**config.mk**
```make
export PLATFORM = ihp-sg13g2
export DESIGN_NAME = serial_rx
export DESIGN_NICKNAME = d
export VERILOG_FILES = /design/src/rtl/serial_rx.sv
export SDC_FILE = /design/constraint.sdc
export NUM_CORES = 1
export LEC_CHECK = 0
export ABC_CLOCK_PERIOD_IN_PS = 1200
export BUFFER_PORTS_ARGS = -buffer_cell sg13g2_buf_2
export CAP_MARGIN = 40
export CORE_UTILIZATION = 55
export DETAILED_ROUTE_END_ITERATION = 10
export PLACE_DENSITY = 0.9
export SYNTH_ARGS = -nofsm -noshare
export SYNTH_HDL_FRONTEND = slang
export SYNTH_SLANG_ARGS = --single-unit
```
**constraint.sdc**
```tcl
create_clock -name clk -period 1.2 [get_ports clk]
set_input_delay 0.06 -clock clk [delete_from_list [all_inputs] [get_ports clk]]
set_output_delay 0.06 -clock clk [all_outputs]
set_load 0.02 [all_outputs]
```
**src/rtl/serial_rx.sv**
```systemverilog
// UART-style receiver: 1 start, DATA_WIDTH data bits LSB first, optional even parity, 1 stop.
// Optional parity stage is built when SERIAL_RX_PARITY_EN is defined; outputs are registered.
module serial_rx #(
  parameter int DATA_WIDTH   = 8,
  parameter int CLKS_PER_BIT = 2
) (
  input  logic                  clk,
  input  logic                  rst_n,
  input  logic                  rx,
  output logic [DATA_WIDTH-1:0] data,
  output logic                  valid,
  output logic                  busy,
  output logic                  frame_err,
  output logic                  parity_err
);

  localparam int HALF = (CLKS_PER_BIT - 1) / 2;
  localparam int CW   = $clog2(CLKS_PER_BIT) + 1;
  localparam int BW   = $clog2(DATA_WIDTH) + 1;

  localparam logic [CW-1:0] HALF_C  = CW'(HALF);
  localparam logic [CW-1:0] LAST_C  = CW'(CLKS_PER_BIT - 1);
  localparam logic [BW-1:0] TOP_BIT = BW'(DATA_WIDTH - 1);

`ifdef SERIAL_RX_PARITY_EN
  typedef enum logic [2:0] {IDLE, START, DATA, STOP, WAIT_IDLE, PARITY} state_t;
`else
  typedef enum logic [2:0] {IDLE, START, DATA, STOP, WAIT_IDLE} state_t;
`endif

  state_t                  state_q;
  logic                    rx_m_q;
  logic                    rx_s_q;
  logic [CW-1:0]           cnt_q;
  logic [BW-1:0]           bit_idx_q;
  logic [DATA_WIDTH-1:0]   shreg_q;
  logic [DATA_WIDTH-1:0]   shreg_d;
  logic [DATA_WIDTH-1:0]   data_q;
  logic                    valid_q;
  logic                    busy_q;
  logic                    frame_err_q;
  logic                    bit_tick;
`ifdef SERIAL_RX_PARITY_EN
  logic                    par_q;
  logic                    parity_err_q;
  logic                    parity_ok;
`endif

  assign bit_tick = (cnt_q == LAST_C);
  // Right shift: the first (LSB) bit received ends up at bit 0 after DATA_WIDTH samples.
  assign shreg_d  = {rx_s_q, shreg_q[DATA_WIDTH-1:1]};

`ifdef SERIAL_RX_PARITY_EN
  assign parity_ok = ((^shreg_q) == par_q);
`endif

  always_ff @(posedge clk or negedge rst_n) begin
    if (!rst_n) begin
      state_q     <= IDLE;
      rx_m_q      <= 1'b1;
      rx_s_q      <= 1'b1;
      cnt_q       <= '0;
      bit_idx_q   <= '0;
      shreg_q     <= '0;
      data_q      <= '0;
      valid_q     <= 1'b0;
      busy_q      <= 1'b0;
      frame_err_q <= 1'b0;
`ifdef SERIAL_RX_PARITY_EN
      par_q        <= 1'b0;
      parity_err_q <= 1'b0;
`endif
    end else begin
      rx_m_q      <= rx;
      rx_s_q      <= rx_m_q;
      valid_q     <= 1'b0;
      frame_err_q <= 1'b0;
`ifdef SERIAL_RX_PARITY_EN
      parity_err_q <= 1'b0;
`endif
      case (state_q)
        IDLE: begin
          cnt_q <= '0;
          if (!rx_s_q) begin
            state_q <= START;
            busy_q  <= 1'b1;
          end
        end
        START: begin
          if (cnt_q == HALF_C) begin
            cnt_q     <= '0;
            bit_idx_q <= '0;
            if (rx_s_q) begin
              state_q <= IDLE;
              busy_q  <= 1'b0;
            end else begin
              state_q <= DATA;
            end
          end else begin
            cnt_q <= cnt_q + CW'(1);
          end
        end
        DATA: begin
          if (bit_tick) begin
            cnt_q     <= '0;
            shreg_q   <= shreg_d;
            bit_idx_q <= bit_idx_q + BW'(1);
            if (bit_idx_q == TOP_BIT) begin
`ifdef SERIAL_RX_PARITY_EN
              state_q <= PARITY;
`else
              state_q <= STOP;
`endif
            end
          end else begin
            cnt_q <= cnt_q + CW'(1);
          end
        end
`ifdef SERIAL_RX_PARITY_EN
        PARITY: begin
          if (bit_tick) begin
            cnt_q   <= '0;
            par_q   <= rx_s_q;
            state_q <= STOP;
          end else begin
            cnt_q <= cnt_q + CW'(1);
          end
        end
`endif
        STOP: begin
          if (bit_tick) begin
            cnt_q <= '0;
            if (rx_s_q) begin
              state_q <= IDLE;
              busy_q  <= 1'b0;
`ifdef SERIAL_RX_PARITY_EN
              if (parity_ok) begin
                data_q  <= shreg_q;
                valid_q <= 1'b1;
              end else begin
                parity_err_q <= 1'b1;
              end
`else
              data_q  <= shreg_q;
              valid_q <= 1'b1;
`endif
            end else begin
              // Bad stop bit: report once, then wait out a possible break.
              frame_err_q <= 1'b1;
              state_q     <= WAIT_IDLE;
            end
          end else begin
            cnt_q <= cnt_q + CW'(1);
          end
        end
        WAIT_IDLE: begin
          if (rx_s_q) begin
            state_q <= IDLE;
            busy_q  <= 1'b0;
          end
        end
        default: begin
          state_q <= IDLE;
          busy_q  <= 1'b0;
        end
      endcase
    end
  end

  assign data      = data_q;
  assign valid     = valid_q;
  assign busy      = busy_q;
  assign frame_err = frame_err_q;
`ifdef SERIAL_RX_PARITY_EN
  assign parity_err = parity_err_q;
`else
  assign parity_err = 1'b0;
`endif

endmodule

```
==> results.cfg, run 1 <==
[status]
status = complete, no violations

[final_layout]
most-common-layout-cells = 30 x dfrbpq_1, 23 x buf_2, 18 x mux2_1, 11 x buf_1, 9 x o21ai_1
n_antenna_cell = 0
multi_input_area_sq_um = 907
stdcell_count = 152
syn_to_final_growth_pct = 8.28
final_layout_size_suffix_gt1_share_pct = 19.7
seq_area_sq_um = 1470
fill_cells = 201
final_common_cell = dfrbpq_1
nNetsFinal = 155

[logic_synthesis]
ys_ff_latch = 30
yosys.area.top_type = dfrbpq_1
syn_nets = 125
yosys-top-cells-area = dfrbpq_1 58%, mux2_1 13%, o21ai_1 3.2%
yosysUniqueCellTypes = 28
synth-seq-area-share_pct = 57.8
syn_area_per_cell_sq_um = 20.8
synthesis.area_sq_um = 2540
synth_top_area_share_pct = 57.8
syn_inst = 122
yosys_warnings = 1

[routing]
via_per_inst = 6.38
route.metal4.wl_microns = 154
vias = 969
drt-total-wl_microns = 3710
metal3_length_microns = 1570
ant_nets = 0
drtIter0Drc = 35
avgRoutedWirePerCell_microns = 24.4
drc = 0
wl_metal2_microns = 1990
dr.pass1.iters = 4

[global_routing]
use_metal2_pct = 14.3
grt_use_metal3_pct = 8.29
grt.overflow.total = 0
grt_pass1_vias = 984
grt.metal4_usage_pct = 0
grt_pass1_wl_microns = 6210
grt_busiest_layer = Metal2
track_usage_pct = 5.46
antenna_found_initial = 0
grt_max_degree = 9

[clock_network]
holdBufCountCts = 1
cts_tree = done
cts_made_buffers = 9
postCtsSetupBuffers = 0
clkLatencyLatePin_ns = 0.23
clock-sinks = 30
cts-resized-gates = 0
htree_levels = 3
cts_max_path_buffers = 2
clockRootBuffer = buf_2
clk_pin_slew_ns = 0.05

[setup_path]
cp_top_family = simple AND/OR/NAND/NOR gates
r2r_slack_ns = 0.13
end_kind = register
reg2reg_from = state_q[1]$_DFFE_PN0P_
critPathSlowestCell = dfrbpq_1
timing.rr.end = bit_idx_q[1]$_DFFE_PN0P_
critical_path.startpoint = state_q[1]$_DFFE_PN0P_
worstPathArrival_ns = 1.19
critical_path_class = register to register
path_buf_inv = 1
worst_path_largest_cell_delay_ns = 0.21
cp_data_required_time_ns = 1.32
crit_path_cell_trace = buf_1 -> or2_1 -> o21ai_1 -> nand3_1 -> mux2_1
startpoint_type = register
path_max_fanout = 8
r2r_cells = 5

[job]
cap_violations = 0

[floorplanning]
die_x_microns = 103
io_pins = 15
die_h_microns = 103
die-area_sq_um = 10600
floorplan.initialDensity_pct = 58.4
num_tap_cells = 0
rows = 17
coreArea_sq_um = 4350

[sta]
finClkSkew_ns = 0.00635
finalSetupTns_ns = 0
fin_crit_sh_pct = 89.5
drv_slew = 0
fin_crit_ns = 1.07
hold_viol = 0
drv_fanout = 0
setup_ws_ns = 0.126
worstMarginPinSlew_ns = 0.222
maxClockFrequency_ghz = 0.931
rsz0062_at_grt = false
finalSetupViolCount = 0
slew_headroom_pct = 91.1

[power_and_ir_drop]
max-vdd-ir-drop_mv = 9.53
p_per_area_nw_per_um2 = 1200
leakage_nw = 118

[place]
port_buffers = 13
place_congestion = 0.456
dp_slack_ns = 0.147
dp_cells = 140
hpwlAfterDp_microns = 2790

[hold_path]
hold_path_class = input pin to asynchronous set/reset pin
## worst reg2reg max path, stage by stage (launching register included)
cell	delay (ns)
dfrbpq_1	0.21
buf_1	0.16
or2_1	0.14
o21ai_1	0.19
nand3_1	0.14
mux2_1	0.13
## final cells by class
cell class,count,area share (%)
Inverter,5,1.05
Clock inverter,2,0.396
Tie cell,1,0.264
Timing Repair Buffer,27,8.97
Sequential cell,30,53.4
Multi-Input combinational cell,78,33.0
Clock buffer,9,2.97
## synthesized netlist by cell type
cell type,count
mux2_1,18
nor2_1,6
nor2b_1,5
xor2_1,1
nand3b_1,1
nand2_1,3
or3_1,2
inv_2,1
nor3_1,5
nand3_1,7
and2_1,2
inv_1,4
nand2_2,1
o21ai_1,9
buf_1,2
nor2b_2,1
buf_8,3
nor4_1,1
dfrbpq_1,30
a21o_1,4
nand2b_2,1
and2_2,1
nand2b_1,3
buf_4,3
nor3_2,1
a21oi_1,5
or2_1,1
tielo,1
## flip-flops by register name, indices dropped and copies added (netlist names), 2 cells and up
signal / flops
state_q: 3
bit_idx_q: 4
cnt_q: 2
shreg_q: 8
data: 8
## metrics by stage
stage                     hold WS [ns]  power [W]  utilization [%]  area (sq um)
after floorplan                  0.111    0.00274                -          2540
after global placement           0.169    0.00288             60.8          2640
after detailed placement         0.171    0.00294             60.8          2640
after CTS                       0.0584    0.00331             63.3          2750
after global routing            0.0492    0.00346             63.3          2750
final                           0.0642    0.00329             63.3          2750
## layer usage
| layer | part of all wire (%) | up-vias |
|---|---|---|
| Metal1 | - | 499 |
| Metal2 | 54 | 432 |
| Metal3 | 42 | 38 |
| Metal4 | 4.1 | 0 |
| Metal5 | 0 | - |
## cell families (layout without fill, tap and decap cells)
group | count (synthesis) | after routing | synth area share, %
AO/OA/AOI/OAI | 18 | 18 | 7.00
XOR/XNOR | 1 | 1 | 0.571
buffers and inverters | 13 | 43 | 6.21
flip-flops | 30 | 30 | 57.8
multiplexers | 18 | 18 | 12.8
other | 1 | 1 | 0.286
AND/OR/NAND/NOR | 41 | 41 | 15.3
## worst max-delay path by stage
stage                               end  slack, ns  depth (start not counted)
3_5_place_dp   bit_idx_q[1]$_DFFE_PN0P_       0.15                          5
5_1_grt        bit_idx_q[1]$_DFFE_PN0P_       0.05                          5
4_1_cts        bit_idx_q[1]$_DFFE_PN0P_       0.14                          5
2_1_floorplan       data[0]$_DFFE_PN0P_       0.32                          6
6_report       bit_idx_q[1]$_DFFE_PN0P_       0.13                          5
3_3_place_gp     shreg_q[3]$_DFFE_PN0P_       0.19                          4
## power breakdown
group	switching (W)	internal [W]	total (W)
clock	0.000216	0.000151	0.000368
sequential	0.000170	0.00182	0.00199
combinational	0.000468	0.000466	0.000933
total	0.000853	0.00244	0.00329
Note: power is estimated with default switching activity, not from simulation.
==> run 2: changes to the inputs <==
--- a/config.mk
+++ b/config.mk
@@ -11,6 +11,7 @@
 export CORE_UTILIZATION = 55
 export DETAILED_ROUTE_END_ITERATION = 10
 export PLACE_DENSITY = 0.9
+export RECOVER_POWER = 50
 export SYNTH_ARGS = -nofsm -noshare
 export SYNTH_HDL_FRONTEND = slang
 export SYNTH_SLANG_ARGS = --single-unit
==> run 2 against run 1 <==
Compared with the run above: register-to-register slack is essentially flat; final cell count is the same; critical endpoint unchanged; critical path type unchanged; clock-buffer cell count is the same; clock skew is essentially flat; first-iteration DRC count grew 8.6%; core utilization shrank 0.17 points; largest cell class unchanged; maximum frequency shrank 0.32%; worst hold slack gained 0.079 ns.
==> results.cfg, run 2 (synthesized netlist as in run 1, its figures left out) <==
[status]
status = complete, no violations

[sta]
finalSetupTns_ns = 0
slew_headroom_pct = 91.1
maxClockFrequency_ghz = 0.928
rsz0062_at_grt = false
drv_slew = 0
finalSetupViolCount = 0
finClkSkew_ns = 0.00661
drv_fanout = 0
fin_crit_sh_pct = 89.8
fin_crit_ns = 1.08
worstMarginPinSlew_ns = 0.224
hold_viol = 0

[routing]
drt-total-wl_microns = 3710
route.metal4.wl_microns = 134
via_per_inst = 6.39
metal3_length_microns = 1570
drc = 0
drtIter0Drc = 38
ant_nets = 0
wl_metal2_microns = 2010
dr.pass1.iters = 4
vias = 971
avgRoutedWirePerCell_microns = 24.4

[global_routing]
grt.overflow.total = 0
track_usage_pct = 5.46
grt_pass1_vias = 984
grt_max_degree = 9
antenna_found_initial = 0
grt_pass1_wl_microns = 6210

[clock_network]
cts_tree = done
cts-resized-gates = 0
cts_max_path_buffers = 2
clock-sinks = 30
clkLatencyLatePin_ns = 0.23
holdBufCountCts = 1
cts_made_buffers = 9
htree_levels = 3
clockRootBuffer = buf_2
clk_pin_slew_ns = 0.05
postCtsSetupBuffers = 0

[place]
hpwlAfterDp_microns = 2790
place_congestion = 0.456
port_buffers = 13

[floorplanning]
floorplan.initialDensity_pct = 58.4
num_tap_cells = 0
die-area_sq_um = 10600
die_x_microns = 103
coreArea_sq_um = 4350
die_h_microns = 103
io_pins = 15
rows = 17

[final_layout]
final_layout_size_suffix_gt1_share_pct = 17.1
syn_to_final_growth_pct = 7.99
nNetsFinal = 155
final_common_cell = dfrbpq_1
n_antenna_cell = 0
most-common-layout-cells = 30 x dfrbpq_1, 19 x buf_2, 18 x mux2_1, 15 x buf_1, 9 x o21ai_1

[power_and_ir_drop]
leakage_nw = 118
p_per_area_nw_per_um2 = 1200
max-vdd-ir-drop_mv = 9.56
p_total_w = 0.00329

[setup_path]
path_max_fanout = 8
cp_top_family = simple AND/OR/NAND/NOR gates
path_buf_inv = 1
end_kind = register
worstPathArrival_ns = 1.19
critical_path_class = register to register
crit_path_cell_trace = buf_1 -> or2_1 -> o21ai_1 -> nand3_1 -> mux2_1
startpoint_type = register
critPathSlowestCell = dfrbpq_1
worst_path_largest_cell_delay_ns = 0.21
cp_data_required_time_ns = 1.32

[job]
cap_violations = 0

[hold_path]
hold_path_class = input pin to asynchronous set/reset pin
[run 2: cell type report]
type / instances / area, sq um
repair buffers: 27 / 240
flip-flops and latches: 30 / 1470
inverters: 5 / 29.0
clock inverters: 2 / 10.9
fillers: 204 / 1600
multi-input cells: 78 / 907
tie cells: 1 / 7.26
clock buffers: 9 / 81.6
[run 2: per-stage QoR]
step / std cells / cell area, sq um / utilization, % / setup slack, ns / hold slack (ns)
after detailed placement: 140 / 2640 / 60.8 / 0.147 / 0.171
after CTS: 152 / 2750 / 63.3 / 0.140 / 0.0584
final: 152 / 2750 / 63.1 / 0.122 / 0.143
after floorplan: 122 / 2540 / - / 0.316 / 0.111
after global placement: 140 / 2640 / 60.8 / 0.194 / 0.169
after global routing: 152 / 2750 / 63.1 / 0.0525 / 0.155
[run 2: worst paths after layout]
check	depth (start not counted)	from	slack (ns)	endpoint
hold reg to reg	0	rx_m_q$_DFF_PN1_	0.20	rx_s_q$_DFF_PN1_
setup reg to reg	5	state_q[1]$_DFFE_PN0P_	0.12	bit_idx_q[1]$_DFFE_PN0P_
max in group asynchronous	3	rst_n	0.66	data[6]$_DFFE_PN0P_
hold / removal	1	rst_n	0.14	cnt_q[1]$_DFFE_PN0P_
min in group clk	0	rx_m_q$_DFF_PN1_	0.20	rx_s_q$_DFF_PN1_
setup / recovery	5	state_q[1]$_DFFE_PN0P_	0.12	bit_idx_q[1]$_DFFE_PN0P_
[run 2: power by group]
group / internal, W / switching [W] / total, W
logic: 0.000461 / 0.000468 / 0.000929
registers: 0.00182 / 0.000170 / 0.00199
clock network: 0.000151 / 0.000216 / 0.000367
total: 0.00243 / 0.000854 / 0.00329
[run 2: worst register-to-register path, stage by stage (launching register included)]
cell and delay (ns):
dfrbpq_1 0.21, buf_1 0.16, or2_1 0.14, o21ai_1 0.19
nand3_1 0.14, mux2_1 0.13
[run 2: metal layers]
layer | GRT usage, % | part of all wire, %
Metal5 | 0 | 0
Metal4 | 0 | 3.6
Metal2 | 14.3 | 54
Metal3 | 8.29 | 42
